--- src/rtl/seg_pkg.sv ---
// seg_pkg: constants and the hex -> 7-segment table shared by the display blocks.
// Segment encoding is {g,f,e,d,c,b,a}, active-low (0 = segment lit).
package seg_pkg;

   localparam int NUM_DIG = 8;
   localparam int SEL_W   = 3;

   localparam logic [6:0] SEG_BLANK = 7'h7F;
   localparam logic [7:0] AN_OFF    = 8'hFF;

   // Entry n is the pattern for hex digit n; listed from F down to 0.
   localparam logic [15:0][6:0] SEG_TABLE = {
      7'h0E, 7'h06, 7'h21, 7'h46, 7'h03, 7'h08, 7'h10, 7'h00,
      7'h78, 7'h02, 7'h12, 7'h19, 7'h30, 7'h24, 7'h79, 7'h40
   };

   // Slot phase: anodes are held off for the first part of each slot.
   typedef enum logic {
      PH_BLANK = 1'b0,
      PH_DRIVE = 1'b1
   } phase_e;

   function automatic logic [6:0] hex_to_seg(input logic [3:0] hex);
      return SEG_TABLE[hex];
   endfunction

endpackage

--- src/rtl/hex7seg_dec.sv ---
// hex7seg_dec: combinational 4-bit hex to active-low 7-segment decoder.
module hex7seg_dec
   import seg_pkg::*;
(
   input  logic [3:0] hex_i,
   output logic [6:0] seg_n_o
);

   assign seg_n_o = hex_to_seg(hex_i);

endmodule

--- src/rtl/seg_scan_ctrl.sv ---
// seg_scan_ctrl: 8-digit common-anode 7-segment scan controller.
// Each digit owns a DIV-cycle slot; the first BLANK_CYC cycles of a slot keep
// all anodes off to avoid ghosting. All 8 digits are captured into a shadow
// register at every frame boundary (and when scanning is enabled), so one
// frame never mixes old and new values. an_n/seg_n are registered and lag
// (cnt, sel, shadow) by one cycle.
// Optional build macro: SEG_LZ_BLANK_EN enables leading-zero suppression
// (digits 7..1 that are zero with only zeros above them show no segments).
module seg_scan_ctrl
   import seg_pkg::*;
#(
   parameter int DIV       = 100000,
   parameter int BLANK_CYC = 16
) (
   input  logic                   clk,
   input  logic                   rst_n,
   input  logic                   en,
   input  logic [4*NUM_DIG-1:0]   digits,
   output logic [SEL_W-1:0]       sel,
   output logic [NUM_DIG-1:0]     an_n,
   output logic [6:0]             seg_n,
   output logic                   frame_start
);

   localparam int DIV_W = (DIV > 1) ? $clog2(DIV) : 1;
   localparam logic [DIV_W-1:0] CNT_LAST  = DIV_W'(DIV - 1);
   localparam logic [DIV_W:0]   BLANK_LIM = (DIV_W + 1)'(BLANK_CYC);
   localparam logic [SEL_W-1:0] SEL_LAST  = SEL_W'(NUM_DIG - 1);

   logic [DIV_W-1:0]       cnt_q, cnt_d;
   logic [SEL_W-1:0]       sel_q, sel_d;
   logic [4*NUM_DIG-1:0]   shadow_q, shadow_d;
   logic                   en_q;
   logic [NUM_DIG-1:0]     an_n_q, an_n_d;
   logic [6:0]             seg_n_q, seg_n_d;
   logic                   frame_start_q, frame_start_d;

   logic [3:0]             cur_digit;
   logic [6:0]             cur_seg;
   logic [NUM_DIG-1:0]     lz_mask;
   phase_e                 phase;

   // Digit currently selected by the scan, decoded to segments.
   assign cur_digit = shadow_q[{sel_q, 2'b00} +: 4];

   hex7seg_dec u_dec (
      .hex_i   (cur_digit),
      .seg_n_o (cur_seg)
   );

   assign phase = ({1'b0, cnt_q} < BLANK_LIM) ? PH_BLANK : PH_DRIVE;

   // lz_mask[k] marks digit k as a suppressed leading zero.
   genvar gi;
`ifdef SEG_LZ_BLANK_EN
   assign lz_mask[0] = 1'b0;
   generate
      for (gi = 1; gi < NUM_DIG; gi++) begin : g_lz
         assign lz_mask[gi] = ~|shadow_q[4*NUM_DIG-1:4*gi];
      end
   endgenerate
`else
   assign lz_mask = '0;
`endif

   // Prescaler, slot index and shadow capture: start of scan and 7->0 wrap load digits.
   always_comb begin
      cnt_d         = cnt_q;
      sel_d         = sel_q;
      shadow_d      = shadow_q;
      frame_start_d = 1'b0;
      if (!en) begin
         cnt_d = '0;
         sel_d = '0;
      end else if (!en_q) begin
         cnt_d         = '0;
         sel_d         = '0;
         shadow_d      = digits;
         frame_start_d = 1'b1;
      end else if (cnt_q == CNT_LAST) begin
         cnt_d = '0;
         sel_d = sel_q + 1'b1;
         if (sel_q == SEL_LAST) begin
            shadow_d      = digits;
            frame_start_d = 1'b1;
         end
      end else begin
         cnt_d = cnt_q + 1'b1;
      end
   end

   // Output decode from the current registered state; stays dark while parked.
   always_comb begin
      an_n_d  = AN_OFF;
      seg_n_d = SEG_BLANK;
      if (en && en_q && (phase == PH_DRIVE)) begin
         an_n_d  = ~(NUM_DIG'(1) << sel_q);
         seg_n_d = lz_mask[sel_q] ? SEG_BLANK : cur_seg;
      end
   end

   // State and output registers.
   always_ff @(posedge clk or negedge rst_n) begin
      if (!rst_n) begin
         cnt_q         <= '0;
         sel_q         <= '0;
         shadow_q      <= '0;
         en_q          <= 1'b0;
         an_n_q        <= AN_OFF;
         seg_n_q       <= SEG_BLANK;
         frame_start_q <= 1'b0;
      end else begin
         cnt_q         <= cnt_d;
         sel_q         <= sel_d;
         shadow_q      <= shadow_d;
         en_q          <= en;
         an_n_q        <= an_n_d;
         seg_n_q       <= seg_n_d;
         frame_start_q <= frame_start_d;
      end
   end

   assign sel         = sel_q;
   assign an_n        = an_n_q;
   assign seg_n       = seg_n_q;
   assign frame_start = frame_start_q;

endmodule

--- config.mk ---
export PLATFORM = asap7
export DESIGN_NAME = seg_scan_ctrl
export DESIGN_NICKNAME = d
export VERILOG_FILES = /design/src/rtl/seg_pkg.sv /design/src/rtl/hex7seg_dec.sv /design/src/rtl/seg_scan_ctrl.sv
export SDC_FILE = /design/constraint.sdc
export NUM_CORES = 1
export LEC_CHECK = 0
export BUFFER_PORTS_ARGS = -buffer_cell BUFx4_ASAP7_75t_R
export CAP_MARGIN = 40
export CORE_UTILIZATION = 45
export CORNER = WC
export DETAILED_ROUTE_END_ITERATION = 8
export PLACE_DENSITY = 0.67
export SYNTH_ARGS = -nofsm -noshare
export SYNTH_HDL_FRONTEND = slang
export SYNTH_SLANG_ARGS = --single-unit
export TNS_END_PERCENT = 30
--- constraint.sdc ---
# times in ps, capacitances in fF
create_clock -name clk -period 910 [get_ports clk]
set_clock_uncertainty 10 [all_clocks]
set_input_delay 91 -clock clk [delete_from_list [all_inputs] [get_ports clk]]
set_output_delay 91 -clock clk [all_outputs]
set_load 1 [all_outputs]
--- asap7_excerpts/config.mk ---
# Excerpt of asap7/config.mk
# The design's config.mk overrides what is set with ?=.
export DONT_USE_CELLS          = *x1p*_ASAP7* *xp*_ASAP7*
export DONT_USE_CELLS          += SDF* ICG*
export MIN_ROUTING_LAYER       ?= M2
export MIN_CLK_ROUTING_LAYER   ?= M4
export MAX_ROUTING_LAYER       ?= M7
--- asap7_excerpts/tech.lef ---
# Excerpt of asap7/lef/asap7_tech_1x_201209.lef
LAYER M2
  TYPE ROUTING ;
  DIRECTION HORIZONTAL ;
  WIDTH 0.018 ;
  PITCH 0.045 0.036 ;
END M2
LAYER M3
  TYPE ROUTING ;
  DIRECTION VERTICAL ;
  PITCH 0.036 ;
  WIDTH 0.018 ;
END M3
LAYER M4
  TYPE ROUTING ;
  DIRECTION HORIZONTAL ;
  PITCH 0.048 ;
  WIDTH 0.024 ;
END M4
LAYER M5
  TYPE ROUTING ;
  DIRECTION VERTICAL ;
  PITCH 0.048 ;
  WIDTH 0.024 ;
END M5
LAYER M6
  TYPE ROUTING ;
  DIRECTION HORIZONTAL ;
  PITCH 0.064 ;
  WIDTH 0.032 ;
END M6
LAYER M7
  TYPE ROUTING ;
  DIRECTION VERTICAL ;
  PITCH 0.064 ;
  WIDTH 0.032 ;
  TYPE ROUTING ;
  DIRECTION VERTICAL ;
END M7
# Excerpt of asap7/lef/asap7sc7p5t_28_R_1x_220121a.lef
SITE asap7sc7p5t
  CLASS CORE ;
  SIZE 0.054 BY 0.270 ;
END asap7sc7p5t
--- asap7_excerpts/setRC.tcl ---
# Excerpt of asap7/setRC.tcl
# Resistance in kohm and capacitance in fF, per um of wire. Final timing uses extracted values instead.
set_layer_rc -layer M2 -resistance 4.62311E-02 -capacitance 1.84542E-01
set_layer_rc -layer M3 -resistance 3.63251E-02 -capacitance 1.53955E-01
set_layer_rc -layer M4 -resistance 2.03083E-02 -capacitance 1.89434E-01
set_layer_rc -layer M5 -resistance 1.93005E-02 -capacitance 1.71593E-01
set_layer_rc -layer M6 -resistance 1.18619E-02 -capacitance 1.76146E-01
set_layer_rc -layer M7 -resistance 1.25311E-02 -capacitance 1.47030E-01
set_wire_rc -signal -resistance 3.23151E-02 -capacitance 1.73323E-01
set_wire_rc -clock -resistance 5.13971E-02 -capacitance 1.44549E-01
--- asap7_excerpts/cells.lib ---
/* An excerpt, not the whole library; the values are those that the flow read. It holds, for a
   selection of cell families, the type with the most instances after synthesis of the first run. It
   also covers part of the worst setup path after layout of the first run. Some of that path's arcs
   have their delay table, with only the index points near the path's slews and loads. The other
   tables are samples, cut to their first index points. Units and nominal conditions, the same in
   each file, are given once. Other cells, attributes and tables are omitted. */
/* asap7/lib/NLDM/asap7sc7p5t_AO_RVT_SS_nldm_211120.lib.gz */
library (asap7sc7p5t_AO_RVT_SS_nldm_211120) {
  delay_model : table_lookup;
  capacitive_load_unit (1,ff);
  leakage_power_unit : "1pW";
  time_unit : "1ps";
  voltage_unit : "1V";
  nom_temperature : 100;
  nom_voltage : 0.63;
  operating_conditions (PVT_0P63V_100C) {
    process : 1;
    temperature : 100;
    voltage : 0.63;
  }
  lu_table_template (delay_template_7x7_x1) {
    variable_1 : input_net_transition;
    variable_2 : total_output_net_capacitance;
  }
  power_lut_template (power_template_7x7_x1) {
    variable_1 : input_transition_time;
    variable_2 : total_output_net_capacitance;
  }
  cell (AO21x1_ASAP7_75t_R) {
    area : 0.08748;
    leakage_power () {
      value : 1595.57;
    }
    pin (Y) {
      direction : output;
      function : "(A1 * A2) + (B)";
      timing () {
        related_pin : "A2";
        timing_sense : positive_unate;
        timing_type : combinational;
        cell_rise (delay_template_7x7_x1) {
          index_1 ("40, 80, 160, 320");
          index_2 ("0.72, 1.44");
          values ( \
            "34.8006, 40.0565", \
            "42.3147, 47.6701", \
            "53.1456, 58.6693", \
            "67.5889, 73.6681" \
          );
        }
      }
      internal_power () {
        related_pin : "B";
        when : "(!A1 * !A2)";
        rise_power (power_template_7x7_x1) {
          index_1 ("5, 10");
          index_2 ("0.72, 1.44");
          values ( \
            "0.0825674, 0.085276", \
            "0.0801757, 0.0829891" \
          );
        }
      }
    }
    pin (A1) {
      direction : input;
      capacitance : 0.514506;
      rise_capacitance : 0.514506;
      fall_capacitance : 0.50706;
    }
    pin (A2) {
      direction : input;
      capacitance : 0.528252;
      rise_capacitance : 0.528014;
      fall_capacitance : 0.528252;
    }
    pin (B) {
      direction : input;
      capacitance : 0.529141;
      rise_capacitance : 0.525341;
      fall_capacitance : 0.529141;
    }
  }
}
/* asap7/lib/NLDM/asap7sc7p5t_INVBUF_RVT_SS_nldm_220122.lib.gz */
library (asap7sc7p5t_INVBUF_RVT_SS_nldm_211120) {
  lu_table_template (delay_template_7x7_x1) {
    variable_1 : input_net_transition;
    variable_2 : total_output_net_capacitance;
  }
  cell (BUFx2_ASAP7_75t_R) {
    area : 0.0729;
    pin (Y) {
      direction : output;
      function : "A";
      timing () {
        related_pin : "A";
        timing_sense : positive_unate;
        timing_type : combinational;
        cell_rise (delay_template_7x7_x1) {
          index_1 ("160, 320");
          index_2 ("11.52, 23.04");
          values ( \
            "95.437, 132.318", \
            "115.442, 152.355" \
          );
        }
      }
    }
    pin (A) {
      direction : input;
      capacitance : 0.5065;
      rise_capacitance : 0.5065;
      fall_capacitance : 0.506375;
    }
  }
  cell (INVx1_ASAP7_75t_R) {
    area : 0.04374;
    pin (Y) {
      direction : output;
      function : "!A";
      timing () {
        related_pin : "A";
        timing_sense : negative_unate;
        timing_type : combinational;
        cell_rise (delay_template_7x7_x1) {
          index_1 ("80, 160");
          index_2 ("2.88, 5.76, 11.52");
          values ( \
            "49.924, 70.5385, 107.323", \
            "67.3146, 96.2208, 137.845" \
          );
        }
      }
    }
    pin (A) {
      direction : input;
      capacitance : 0.578766;
      rise_capacitance : 0.578766;
      fall_capacitance : 0.578112;
    }
  }
}
/* asap7/lib/NLDM/asap7sc7p5t_OA_RVT_SS_nldm_211120.lib.gz */
library (asap7sc7p5t_OA_RVT_SS_nldm_211120) {
  lu_table_template (delay_template_7x7_x1) {
    variable_1 : input_net_transition;
    variable_2 : total_output_net_capacitance;
  }
  cell (OA21x2_ASAP7_75t_R) {
    area : 0.10206;
    pin (Y) {
      direction : output;
      function : "(A1 * B) + (A2 * B)";
      timing () {
        related_pin : "A2";
        timing_sense : positive_unate;
        timing_type : combinational;
        cell_rise (delay_template_7x7_x1) {
          index_1 ("20, 40");
          index_2 ("23.04, 46.08");
          values ( \
            "106.305, 180.182", \
            "112.544, 186.43" \
          );
        }
      }
    }
    pin (A1) {
      direction : input;
      capacitance : 0.513005;
      rise_capacitance : 0.508331;
      fall_capacitance : 0.513005;
    }
    pin (A2) {
      direction : input;
      capacitance : 0.542924;
      rise_capacitance : 0.542924;
      fall_capacitance : 0.542145;
    }
    pin (B) {
      direction : input;
      capacitance : 0.531608;
      rise_capacitance : 0.531608;
      fall_capacitance : 0.525547;
    }
  }
}
/* asap7/lib/NLDM/asap7sc7p5t_SEQ_RVT_SS_nldm_220123.lib */
library (asap7sc7p5t_SEQ_RVT_SS_nldm_220123) {
  lu_table_template (delay_template_7x7) {
    variable_1 : input_net_transition;
    variable_2 : total_output_net_capacitance;
  }
  power_lut_template (passive_power_template_7x1) {
    variable_1 : input_transition_time;
  }
  cell (DFFASRHQNx1_ASAP7_75t_R) {
    area : 0.37908;
    leakage_power () {
      value : 4004.39;
    }
    pin (QN) {
      direction : output;
      function : "IQN";
      timing () {
        related_pin : "CLK";
        timing_sense : non_unate;
        timing_type : rising_edge;
        cell_fall (delay_template_7x7) {
          index_1 ("40, 80");
          index_2 ("11.52, 23.04");
          values ( \
            "169.595, 227.733", \
            "180.674, 238.76" \
          );
        }
      }
    }
    pin (CLK) {
      direction : input;
      capacitance : 0.433982;
      rise_capacitance : 0.433982;
      fall_capacitance : 0.433396;
      internal_power () {
        when : "(!D * !RESETN * !SETN * !QN)";
        rise_power (passive_power_template_7x1) {
          index_1 ("5, 10");
          values ( \
            "0.212268, 0.210696" \
          );
        }
      }
    }
    pin (D) {
      direction : input;
      capacitance : 0.527811;
      rise_capacitance : 0.527811;
      fall_capacitance : 0.521693;
    }
    pin (RESETN) {
      direction : input;
      capacitance : 0.704025;
      rise_capacitance : 0.704025;
      fall_capacitance : 0.701066;
    }
    pin (SETN) {
      direction : input;
      capacitance : 1.02641;
      rise_capacitance : 1.02641;
      fall_capacitance : 1.0259;
    }
    ff (IQN,IQNN) {
      clear : "!SETN";
      clocked_on : "CLK";
      next_state : "!D";
      preset : "!RESETN";
    }
  }
}
/* asap7/lib/NLDM/asap7sc7p5t_SIMPLE_RVT_SS_nldm_211120.lib.gz */
library (asap7sc7p5t_SIMPLE_RVT_SS_nldm_211120) {
  lu_table_template (delay_template_7x7_x1) {
    variable_1 : input_net_transition;
    variable_2 : total_output_net_capacitance;
  }
  cell (AND5x1_ASAP7_75t_R) {
    area : 0.11664;
    pin (Y) {
      direction : output;
      function : "(A * B * C * D * E)";
      timing () {
        related_pin : "B";
        timing_sense : positive_unate;
        timing_type : combinational;
        cell_rise (delay_template_7x7_x1) {
          index_1 ("40, 80, 160");
          index_2 ("5.76, 11.52");
          values ( \
            "95.0646, 132.838", \
            "103.938, 141.73", \
            "117.373, 155.711" \
          );
        }
      }
    }
    pin (A) {
      direction : input;
      capacitance : 0.481024;
      rise_capacitance : 0.479277;
      fall_capacitance : 0.481024;
    }
    pin (B) {
      direction : input;
      capacitance : 0.433086;
      rise_capacitance : 0.433086;
      fall_capacitance : 0.423627;
    }
    pin (C) {
      direction : input;
      capacitance : 0.431762;
      rise_capacitance : 0.431762;
      fall_capacitance : 0.420615;
    }
    pin (D) {
      direction : input;
      capacitance : 0.431474;
      rise_capacitance : 0.431474;
      fall_capacitance : 0.420947;
    }
    pin (E) {
      direction : input;
      capacitance : 0.469494;
      rise_capacitance : 0.469494;
      fall_capacitance : 0.456673;
    }
  }
  cell (NOR2x1_ASAP7_75t_R) {
    area : 0.08748;
    leakage_power () {
      value : 1352.53;
    }
    pin (Y) {
      direction : output;
      function : "(!A * !B)";
    }
    pin (A) {
      direction : input;
      capacitance : 0.940205;
      rise_capacitance : 0.913092;
      fall_capacitance : 0.940205;
    }
    pin (B) {
      direction : input;
      capacitance : 0.955654;
      rise_capacitance : 0.955654;
      fall_capacitance : 0.953931;
    }
  }
}
# After elaboration in Yosys (flattened, before gate mapping)
# Memory sizes are Yosys's and may differ from the RTL's.
# Cells that the tools add are included.
# Widths: inputs -> output; s select.
dict set report totals {
  ff_bits 69
  rom_bits 120
  in_bits 35
  mem_count 2
}
dict set report op_classes {
  add_sub_neg 2
  order_cmp 3
  eq_ne 5
  n_shift 2
  n_mux 19
  bitwise_logic 1
  n_reduce_logical 3
}
# memory words width read_ports rd_ports_with_merged_regs wr line
set mem_list {}
lappend mem_list {{(no name shown)} 16 7 1 0 0 seg_pkg.sv:24} ;# return SEG_TABLE[hex];
lappend mem_list {{(no name shown)} 8 1 1 0 0 seg_scan_ctrl.sv:98} ;# seg_n_d = lz_mask[sel_q] ? SEG_BLANK : cur_seg;
# cell n
set ops {}
lappend ops {{$mux 32} 3}
lappend ops {{$mux 17} 3}
lappend ops {{$shiftx 32x6->4} 1}
lappend ops {{$mux 7} 3}
lappend ops {{$add 17x1->17 const B} 1}
lappend ops {{$eq 17x17->1 const B} 1}
lappend ops {{$lt 17x5->1 const B} 1}
lappend ops {{$mux 3} 3}
lappend ops {{$mux 8} 1}
lappend ops {{$not 8->8} 1}
lappend ops {{$shl 1x3->8 const A} 1}
lappend ops {{$mux 1} 6}
lappend ops {{$lt 4x5->1 const B} 1}
lappend ops {{$lt 3x4->1 const B} 1}
lappend ops {{$ne 2x1->1 const B} 2}
lappend ops {{$add 3x1->3 const B} 1}
lappend ops {{$eq 3x3->1 const B} 1}
lappend ops {{$ne 3x2->1 const B} 1}
lappend ops {{$reduce_and 3->1} 1}
lappend ops {{$logic_and 1x1->1} 2}

# Depth between registers and ports, before layout
# Gate-level depths: netlist of the first run.
dict set report logic_depth {
  depth_word 5
  depth_mapped 9
  ltp_nobuf 7
}

# Cells and area by module
# Synthesis of the first run repeated with hierarchy kept, for this count alone.
dict set report unflattened {
  hier_cells 385
  area_unflattened_um2 56.410
}
# mod instances cells_each area_each_um2
set modules_own_cells {}
lappend modules_own_cells {seg_scan_ctrl 1 349 52.648}
lappend modules_own_cells {hex7seg_dec 1 36 3.762}

# Worst setup path before layout of the first run
# OpenSTA, ideal clock, no wires.
dict set report synth_path {
  path_type {flip-flop to flip-flop}
  from {reg cnt_q[0]}
  to {reg cnt_q[16]}
  setup_time_ps 33.3
  arrival_time_ps 556.1
  t_required_ps 866.7
  setup_slack_ps 310.6
  path_stages_with_launch 9
  path_buffers 1
  synth_period_minus_slack_ps 599.4
  cell_sequence {DFFASRHQNx1 -> OR5x1 -> BUFx3 -> OR4x1 -> OR4x1 -> OR3x1 -> OR2x2 -> XOR2x2 -> AND2x4}
}
dict set report synth_via {
  elab_chain_len 4
}
# element line
set synth_lines {}
lappend synth_lines {{from (decl)} seg_scan_ctrl.sv:30} ;# logic [DIV_W-1:0] cnt_q, cnt_d;
lappend synth_lines {{from (signal assigned)} seg_scan_ctrl.sv:113} ;# cnt_q <= cnt_d;
lappend synth_lines {{$add 17x1->17 / $eq 17x17->1 (equally long branches)} {seg_scan_ctrl.sv:88, seg_scan_ctrl.sv:80}}
lappend synth_lines {{$mux 17 (*)} seg_scan_ctrl.sv:80} ;# end else if (cnt_q == CNT_LAST) begin
lappend synth_lines {{$mux 17 (*)} seg_scan_ctrl.sv:75} ;# end else if (!en_q) begin
lappend synth_lines {{$mux 17 (*)} seg_scan_ctrl.sv:72} ;# if (!en) begin
lappend synth_lines {{via cnt_d[16]} seg_scan_ctrl.sv:30}
# Mark *: on every way through the listed nets, which the timed path passes. The rest lies on a longest branch.
# A chain may end at the register's enable or synchronous reset.

# Worst setup path after layout of the first run
dict set report layout_path {
  from {reg sel_q[1], in the netlist sel[1]}
  to {reg shadow_q[22]}
}
dict set report layout_via {
  elab_chain_len 3
}
# element line
set layout_lines {}
lappend layout_lines {{from (decl)} seg_scan_ctrl.sv:31} ;# logic [SEL_W-1:0] sel_q, sel_d;
lappend layout_lines {{from (signal assigned)} seg_scan_ctrl.sv:114} ;# sel_q <= sel_d;
lappend layout_lines {{$eq 3x3->1} seg_scan_ctrl.sv:83} ;# if (sel_q == SEL_LAST) begin
lappend layout_lines {{$ne 2x1->1 (no line)} -}
lappend layout_lines {{$reduce_and 3->1 (no line)} -}
lappend layout_lines {{to (signal assigned)} seg_scan_ctrl.sv:115} ;# shadow_q <= shadow_d;
lappend layout_lines {{to (decl)} seg_scan_ctrl.sv:32} ;# logic [4*NUM_DIG-1:0] shadow_q, shadow_d;
# Every way passes these cells.

# The excerpt's cells in the synthesized netlist of the first run
# lib_cell n area_um2
set synth_cells_by_type {}
lappend synth_cells_by_type {DFFASRHQNx1 69 26.157}
lappend synth_cells_by_type {AO21x1 48 4.199}
lappend synth_cells_by_type {NOR2x1 39 3.412}
lappend synth_cells_by_type {INVx1 27 1.181}
lappend synth_cells_by_type {BUFx2 16 1.166}
lappend synth_cells_by_type {OA21x2 3 0.306}
lappend synth_cells_by_type {AND5x1 1 0.117}
lappend synth_cells_by_type {{types not in the excerpt (20)} 130 13.078}
lappend synth_cells_by_type {{all cells} 333 49.616}

# Slew, load and delay along the final worst setup path of the first run
# Loads are pin plus wire capacitance. Wire resistance can move a delay away from a plain table lookup.
dict set report layout_path_start {
  path_type {flip-flop to flip-flop}
  launch_clk_at_ps 95.5
}
# lib_cell pins edges wire_delay_in_ps in_slew_ps fanout output_load_fF cell_delay_ps t_out_ps
set layout_path_arcs {}
lappend layout_path_arcs {DFFASRHQNx1 {CLK -> QN} {rise -> fall} 0.0 51.8 17 12.24 175.3 270.8}
lappend layout_path_arcs {INVx1 {A -> Y} {fall -> rise} 2.1 153.0 11 8.24 111.3 384.2}
lappend layout_path_arcs {AND5x1 {B -> Y} {rise -> rise} 0.4 150.8 1 0.68 82.1 466.7}
lappend layout_path_arcs {OA21x2 {A2 -> Y} {rise -> rise} 0.0 28.3 29 24.25 109.2 575.9}
lappend layout_path_arcs {BUFx2 {A -> Y} {rise -> rise} 5.6 191.4 16 13.19 104.1 685.6}
lappend layout_path_arcs {AO21x1 {A2 -> Y} {rise -> rise} 1.4 105.6 1 0.58 44.7 731.7}
dict set report layout_path_end {
  arrival_time_ps 731.7
  t_required_ps 967.2
  setup_slack_ps 235.5
}

==> results of run 1 <==
-- path summary, 6_finish.rpt --
kind                           endpoint  slack (ps)  cells after the start
setup / recovery           shadow_q[22]         236                      5
hold / removal              frame_start          10                      1
setup reg to reg           shadow_q[22]         236                      5
hold reg to reg                cnt_q[4]          97                      2
max in group asynchronous      seg_n[2]         664                      2
min in group clk           shadow_q[30]          18                      2
-- metal layers --
| layer | vias to the layer above | wire length, um | part of all wire [%] |
|---|---|---|---|
| M2 | 1742 | 341 | 41 |
| M7 | - | 0 | 0 |
| M6 | 0 | 0 | 0 |
| M1 | 1293 | - | - |
| M5 | 0 | 26 | 3.1 |
| M4 | 31 | 82 | 9.8 |
| M3 | 167 | 389 | 46 |
-- final cells by class --
type / instances / area [um^2]
fill: 606 / 45.88
sequential: 69 / 26.16
multi-input combinational: 218 / 20.89
timing repair buffer: 58 / 5.788
tie: 69 / 3.018
tap: 76 / 2.216
clock buffer: 15 / 1.720
inverter: 27 / 1.181
clock inverter: 1 / 0.07290
-- state kept, by name, indices dropped and copies added, names as in the netlist --
| register | cells |
|---|---|
| frame_start | 1 |
| sel | 3 |
| en_q | 1 |
| shadow_q | 32 |
| seg_n | 7 |
| an_n | 8 |
| cnt_q | 17 |
-- logic make-up after synthesis --
logic type | Yosys count
DFF | 69
xor gates and xnor gates | 7
adders and majority gates | 1
other | 1
AOI/OAI and AO/OA | 70
buffers and inverters | 45
and+or+nand+nor | 140
-- layout by cell type (no fill, tap or decap), types with 2 or more instances in the layout --
| master | instances |
|---|---|
| DFFASRHQNx1 | 69 |
| TIEHIx1 | 69 |
| BUFx4 | 53 |
| AO21x1 | 48 |
| NOR2x1 | 39 |
| INVx1 | 27 |
| AND3x1 | 22 |
| AND2x2 | 21 |
| OR3x1 | 18 |
| NAND2x1 | 14 |
| BUFx2 | 14 |
| AND4x1 | 8 |
| OR2x2 | 8 |
| AO221x1 | 8 |
| OR4x1 | 6 |
| OAI21x1 | 4 |
| XOR2x2 | 4 |
| BUFx10 | 4 |
| AOI21x1 | 3 |
| OA21x2 | 3 |
| XNOR2x2 | 3 |
| AO22x1 | 2 |
| OR5x1 | 2 |
-- per-stage QoR --
| step | cell area, um^2 | instances |
|---|---|---|
| detailed placement | 59.18 | 516 |
| floorplan | 52.59 | 401 |
| global placement | 59.18 | 516 |
| global route | 61.05 | 533 |
| CTS | 61.05 | 533 |
| finish | 61.05 | 533 |
-- power groups by stage --
stage	Clock, mW	Combinational, mW	Sequential [mW]
floorplan	0	0.0195	0.0616
global placement	0	0.0247	0.0622
detailed placement	0	0.0250	0.0622
CTS	0.0503	0.0251	0.0606
global route	0.0527	0.0267	0.0609
finish	0.0496	0.0251	0.0605
==> impl_metrics.csv, run 1 <==
group,metric,value,unit
sta,setup_viol,0,
logic_synthesis,yosys.area.top_type,"DFFASRHQNx1",
cts,cts_resized,0,
worst_setup_path,r2r_start,"sel[1]",
cts,clockRootBuffer,"BUFx2",
cts,clk_latency,96,ps
logic_synthesis,synth_xor_xnor_area_share,2.263,%
logic_synthesis,synth_cell_types,27,
logic_synthesis,synthAdderAreaFrac,0.2645,%
worst_setup_path,critPathBufInv,2,
placed_design,place.gp.congestion,0.5289,
cts,numCtsBuffers,9,
final_layout,fin_nets,487,
drt,via_per_inst,6.066,
cts,cts_tree,"done",
global_route,m3_usage,12.80,%
drt,ant_nets,0,
worst_setup_path,required,967,ps
floorplan,dieArea,156.3,um^2
logic_synthesis,synthSimpleGateAreaFrac,25.39,%
logic_synthesis,synthFlopType,"DFFASRHQNx1",
placed_design,dp_slack,250.4,ps
global_route,grt_pass1_wl,1414,um
logic_synthesis,synth_area,49.62,um^2
floorplan,dieWidth,12.50,um
sta,fin_tns_setup,0,ps
global_route,use_m4,2.906,%
logic_synthesis,synth.avg_cell_area,0.1490,um^2
sta,relSlewSlack,37.94,%
floorplan,num_rows,38,
sta,max_freq,1483,MHz
drt,drt-initial-drc-count,102,
worst_setup_path,path_class,"reg -> reg",
floorplan,ios,54,
floorplan,coreArea,106.9,um^2
logic_synthesis,synth_common_cells,"69 x DFFASRHQNx1, 48 x AO21x1, 39 x NOR2x1, 27 x INVx1, 22 x AND3x1",
worst_setup_path,startpoint,"sel[1]",
sta,final-hold-violation-count,0,
global_route,grt_pass1_vias,3032,
hold_path,worstHoldPathType,"in -> async",
power_and_ir_drop,p_leak,598.5,nW
worst_setup_path,start_kind,"register",
placed_design,port_buffers,53,
sta,rsz0062_at_grt,"no",
sta,drv_slew,0,
power_and_ir_drop,p_sw,0.03839,mW
logic_synthesis,synth_most_common_cell,"DFFASRHQNx1",
power_and_ir_drop,seqPwrFrac,44.8,%
floorplan,die_h,12.50,um
global_route,grt_max_degree,52,
worst_setup_path,path_delay_family,"buffers and inverters",
power_and_ir_drop,peakVddDrop,0.9184,mV
power_and_ir_drop,comb_power_share,18.5,%
drt,drc_errors,0,
global_route,grt_overflow,0,
logic_synthesis,synth_comb_area_leader,"simple AND/OR/NAND/NOR gates",
worst_setup_path,critPathMaxFanout,29,
cts,clk_pin_slew_worst_paths,52,ps
worst_setup_path,end_kind,"register",
worst_setup_path,critical_path.slowest_cell,"DFFASRHQNx1",
global_route,grt.busiest_layer,"M2",
global_route,grt_use_total,7.130,%
final_layout,area_delta_synth_final,23.04,%
sta,holdWs,10.23,ps
cts,cts_htree_levels,3,
logic_synthesis,yosysTopAreaCellShare,52.72,%
run,cap_viol_max_count,0,
drt,dr.pass1.iters,4,
floorplan,start_util,46.40,%
worst_setup_path,path_cells,"INVx1, AND5x1, OA21x2, BUFx2, AO21x1",
drt,vias,3233,
outcome,status,"finished, final reports clean",
logic_synthesis,synth_compound_area_share,14.19,%
power_and_ir_drop,total_power,0.1352,mW
drt,wirelength,839,um
sta,min_period_over_period,74.12,%
logic_synthesis,syn_inst,333,
cts,cts_hold_buf,1,
drt,drt-wirelength-per-cell,1.574,um
sta,finalWorstSetupSlack,235.5,ps
cts,post-cts-setup-buffers,0,
logic_synthesis,async_flop_share,100.0,%
cts,clk_path_buf_depth,2,
power_and_ir_drop,switching_share,28.40,%
worst_setup_path,arrival,732,ps
cts,cts_num_sinks,69,
final_layout,utilization,57.09,%
power_and_ir_drop,p_per_area,2214,nW/um^2
logic_synthesis,ys_warn_count,1,
logic_synthesis,ys_top_cells_by_area,"DFFASRHQNx1 53%, AO21x1 8.5%, NOR2x1 6.9%, AND3x1 3.9%, AND2x2 3.7%",
power_and_ir_drop,power_frac_clock,36.7,%
placed_design,dp_hpwl,605.1,um
sta,worst_slew_pin_slew,198.6,ps
sta,fin_crit,674.5,ps
worst_setup_path,crit_path_max_incr_delay,175,ps
logic_synthesis,yosysSeqAreaShare,52.72,%
global_route,grtUsagem2,17.09,%
power_and_ir_drop,p_int,0.09618,mW
logic_synthesis,ys_ff_latch,69,
final_layout,n_antenna_cell,0,
final_layout,drive_above_1_share,25.38,%
Power figures use the tool's default switching activity.
==> inputs of run 2 (changes only) <==
==> constraint.sdc (replaced) <==
# times in ps, capacitances in fF
create_clock -name clk -period 690 [get_ports clk]
set_clock_uncertainty 10 [all_clocks]
set_input_delay 69 -clock clk [delete_from_list [all_inputs] [get_ports clk]]
set_output_delay 69 -clock clk [all_outputs]
set_load 1 [all_outputs]
==> impl_metrics.csv, run 2 (same netlist as run 1, synthesis figures left out) <==
group,metric,value,unit
cts,clockRootBuffer,"BUFx2",
placed_design,post_dp_cell_area,59.44,um^2
hold_path,worstHoldPathType,"in -> async",
worst_setup_path,end_kind,"register",
sta,setup_viol,0,
worst_setup_path,crit_top_cell,"AO221x1",
floorplan,dieWidth,12.50,um
worst_setup_path,start_kind,"register",
drt,wirelength,891,um
global_route,grt_overflow,0,
cts,cts_tree,"done",
cts,clk_latency,94,ps
final_layout,regMostFlops,"shadow_q",
placed_design,place.gp.congestion,0.5290,
sta,fin_crit,623.2,ps
cts,numCtsBuffers,9,
drt,dr.pass1.iters,4,
global_route,grt_pass1_vias,3246,
sta,worst_slew_pin_slew,195.8,ps
floorplan,dieArea,156.3,um^2
worst_setup_path,r2r_start,"sel[1]",
placed_design,port_buffers,53,
floorplan,num_rows,38,
final_layout,largest_reg_flops,32,
global_route,m3_usage,13.98,%
floorplan,die_h,12.50,um
worst_setup_path,crit_path_max_incr_delay,155,ps
worst_setup_path,crit_cells,7,
worst_setup_path,r2r-end,"seg_n[0]",
final_layout,final_area,63.20,um^2
cts,cts_num_sinks,69,
sta,max_freq,1605,MHz
drt,drc_errors,0,
final_layout,num-fill-cells,595,
global_route,grt_max_degree,48,
global_route,grt.busiest_layer,"M2",
worst_setup_path,critPathMaxFanout,13,
worst_setup_path,path_cells,"INVx1, AND2x2, AO221x1, AOI21x1, XNOR2x2, AO22x1, AO221x1",
cts,cts_htree_levels,3,
power_and_ir_drop,p_leak,626.4,nW
floorplan,coreArea,106.9,um^2
final_layout,final_cell_mix,"69 x DFFASRHQNx1, 69 x TIEHIx1, 53 x BUFx4, 48 x AO21x1, 48 x BUFx2",
cts,post-cts-setup-buffers,0,
power_and_ir_drop,peakVddDrop,0.9744,mV
worst_setup_path,arrival,698,ps
placed_design,dp_hpwl,638.8,um
final_layout,fin_cells,566,
final_layout,n_antenna_cell,0,
global_route,use_m4,2.539,%
sta,relSlewSlack,38.81,%
drt,via_per_inst,6.011,
sta,min_period_over_period,90.32,%
cts,cts_hold_buf,34,
outcome,status,"finished, final reports clean",
placed_design,dp_slack,80.96,ps
worst_setup_path,r2r_slack,67,ps
power_and_ir_drop,p_per_area,2654,nW/um^2
final_layout,drive_above_1_share,30.41,%
worst_setup_path,reg2reg_depth,7,
worst_setup_path,required,765,ps
worst_setup_path,critical_path.slowest_cell,"DFFASRHQNx1",
sta,finalWorstSetupSlack,66.77,ps
sta,drv_slew,0,
placed_design,post-place-cells,519,
cts,cts_resized,0,
drt,vias,3402,
final_layout,area_delta_synth_final,27.39,%
worst_setup_path,critPathBufInv,1,
final_layout,fin_nets,523,
floorplan,ios,54,
sta,fin_tns_setup,0,ps
worst_setup_path,path_class,"reg -> reg",
floorplan,start_util,46.40,%
sta,rsz0062_at_grt,"no",
global_route,grtUsagem2,18.29,%
drt,drt-wirelength-per-cell,1.574,um
sta,holdWs,7.064,ps
drt,drt-initial-drc-count,120,
cts,clk_path_buf_depth,2,
cts,clk_pin_slew_worst_paths,49,ps
global_route,grt_use_total,7.629,%
sta,final-hold-violation-count,0,
worst_setup_path,path_delay_family,"compound AO/OA/AOI/OAI gates",
drt,ant_nets,0,
global_route,grt_pass1_wl,1516,um
run,cap_viol_max_count,0,
[run 2: cell types whose count changed in the layout (fill, tap and decap cells not counted), sizes merged]
cell / change
BUF: +33
[run 2: how the worst max path moves through the flow]
stage              from        end
4_1_cts          sel[1]   seg_n[0]
2_1_floorplan  cnt_q[0]  cnt_q[16]
6_report         sel[1]   seg_n[0]
3_3_place_gp     sel[1]   seg_n[0]
5_1_grt          sel[1]   seg_n[0]
3_5_place_dp     sel[1]   seg_n[0]
[run 2: through the flow]
step                      total power [mW]  util, %
after global routing                0.1752    59.11
after global placement              0.1148    55.59
final                               0.1677    59.11
after floorplan                     0.1067        -
after detailed placement            0.1152    55.59
after CTS                           0.1690    59.11
[run 2: per-layer routing]
metal  vias to the layer above  routed length (um)
M6                           0                   0
M5                           0                  29
M7                           -                   0
M4                          34                  71
M2                        1860                 361
M1                        1362                   -
M3                         146                 428
[run 2: power breakdown]
group          leakage (nW)  switching, mW  internal (mW)  total, mW
logic                   444         0.0163         0.0191     0.0358
clock network          20.4         0.0290         0.0231     0.0521
registers               162        0.00444         0.0752     0.0798
total                   626         0.0498          0.117      0.168
[run 2: cell type report]
class | count | area, um^2 | area share [%]
inverters | 27 | 1.181 | 1.869
multi-input cells | 218 | 20.89 | 33.06
repair buffers | 94 | 8.456 | 13.38
tie cells | 69 | 3.018 | 4.775
well taps | 76 | 2.216 | 3.506
clock inverters | 1 | 0.07290 | 0.1153
flip-flops and latches | 69 | 26.16 | 41.38
clock buffers | 12 | 1.210 | 1.915
==> inputs of run 3 (changes only) <==
==> constraint.sdc (replaced) <==
# times in ps, capacitances in fF
create_clock -name clk -period 640 [get_ports clk]
set_clock_uncertainty 10 [all_clocks]
set_input_delay 64 -clock clk [delete_from_list [all_inputs] [get_ports clk]]
set_output_delay 64 -clock clk [all_outputs]
set_load 1 [all_outputs]
==> impl_metrics.csv, run 3 (same netlist as run 1, synthesis figures left out) <==
group,metric,value,unit
drt,ant_nets,0,
global_route,grt_overflow,0,
worst_setup_path,path_class,"reg -> reg",
global_route,grt_max_degree,53,
final_layout,n_antenna_cell,0,
cts,clk_pin_slew_worst_paths,55,ps
sta,max_freq,1683,MHz
sta,fin_crit,594.3,ps
global_route,grt_pass1_wl,1484,um
worst_setup_path,r2r_slack,46,ps
final_layout,drive_above_1_share,31.39,%
cts,numCtsBuffers,9,
worst_setup_path,path_cells,"OR5x1, OR4x1, OR4x1, OR3x1, OR2x2, XOR2x2, AND2x4",
drt,vias,3449,
drt,drt-wirelength-per-cell,1.576,um
global_route,grt_use_total,7.441,%
placed_design,dp_hpwl,637.6,um
drt,dr.pass1.iters,3,
cts,cts_resized,0,
final_layout,area_delta_synth_final,28.80,%
placed_design,post-place-cells,522,
cts,cts_hold_buf,34,
cts,clockRootBuffer,"BUFx2",
sta,drv_slew,0,
worst_setup_path,crit_top_cell,"OR4x1",
drt,wirelength,903,um
placed_design,place.gp.congestion,0.5552,
floorplan,num_rows,38,
power_and_ir_drop,p_per_area,2959,nW/um^2
worst_setup_path,end_kind,"register",
cts,cts_num_sinks,69,
sta,relSlewSlack,33.76,%
sta,worst_slew_pin_slew,212.0,ps
power_and_ir_drop,p_leak,641.3,nW
final_layout,final_cell_mix,"69 x DFFASRHQNx1, 69 x TIEHIx1, 53 x BUFx4, 50 x BUFx2, 48 x AO21x1",
final_layout,fin_nets,527,
cts,post-cts-setup-buffers,0,
sta,setup_viol,0,
floorplan,dieWidth,12.50,um
worst_setup_path,arrival,656,ps
worst_setup_path,required,702,ps
final_layout,fin_cells,573,
floorplan,dieArea,156.3,um^2
floorplan,coreArea,106.9,um^2
worst_setup_path,critPathMaxFanout,5,
sta,rsz0062_at_grt,"no",
global_route,use_m4,2.749,%
power_and_ir_drop,total_power,0.1891,mW
outcome,status,"finished, final reports clean",
global_route,grt_pass1_vias,3206,
hold_path,worstHoldPathType,"in -> async",
sta,min_period_over_period,92.85,%
cts,clk_latency,98,ps
placed_design,port_buffers,53,
global_route,grtUsagem2,16.93,%
final_layout,num-fill-cells,588,
sta,final-hold-violation-count,0,
worst_setup_path,path_delay_family,"simple AND/OR/NAND/NOR gates",
cts,clk_path_buf_depth,2,
floorplan,die_h,12.50,um
drt,via_per_inst,6.019,
cts,cts_tree,"done",
cts,cts_htree_levels,3,
run,cap_viol_max_count,0,
worst_setup_path,critical_path.slowest_cell,"DFFASRHQNx1",
drt,drc_errors,0,
global_route,grt.busiest_layer,"M2",
worst_setup_path,crit_path_max_incr_delay,126,ps
worst_setup_path,critPathBufInv,0,
global_route,m3_usage,13.96,%
final_layout,regMostFlops,"shadow_q",
final_layout,largest_reg_flops,32,
power_and_ir_drop,peakVddDrop,1.208,mV
worst_setup_path,start_kind,"register",
floorplan,start_util,46.40,%
drt,drt-initial-drc-count,101,
floorplan,ios,54,
sta,fin_tns_setup,0,ps
==> run 3: changes by cell type in the layout (fill, tap and decap cells not counted), sizes merged <==
cell and change:
BUF +4, INV +3
==> run 3: final timing paths <==
kind / start / to / depth (start not counted)
max reg2reg: cnt_q[0] / cnt_q[16] / 7
min: rst_n / frame_start / 2
min in group clk: digits[25] / shadow_q[25] / 3
max in group asynchronous: rst_n / shadow_q[4] / 3
min reg2reg: cnt_q[4] / cnt_q[4] / 2
max: cnt_q[0] / cnt_q[16] / 7
==> run 3: metrics by stage <==
step	area (um^2)	setup WS [ps]	utilization (%)	hold slack, ps
6_report	63.90	45.75	59.76	7.316
5_1_grt	63.90	35.30	59.76	0.9054
4_1_cts	63.83	45.64	59.69	4.891
3_5_place_dp	59.78	57.06	55.90	76.47
3_3_place_gp	59.78	64.57	55.90	76.22
2_1_floorplan	52.59	40.55	-	11.16
==> run 3: layer usage <==
metal	part of all wire (%)	wire length [um]
M7	0	0
M3	46	418
M5	4.2	38
M4	9.3	84
M6	0	0
M2	40	361
==> run 3: cell type report <==
type	count	area, um^2	area share [%]
sequential	69	26.16	40.93
multi-input combinational	218	20.89	32.69
timing repair buffer	98	8.865	13.87
tie	69	3.018	4.723
tap	76	2.216	3.468
clock buffer	12	1.239	1.939
inverter	27	1.181	1.848
clock inverter	4	0.3353	0.5248
==> run 3: power by group <==
group          internal, mW  switching [mW]
clock network        0.0279          0.0360
logic                0.0208          0.0177
registers            0.0810         0.00494
total                 0.130          0.0587
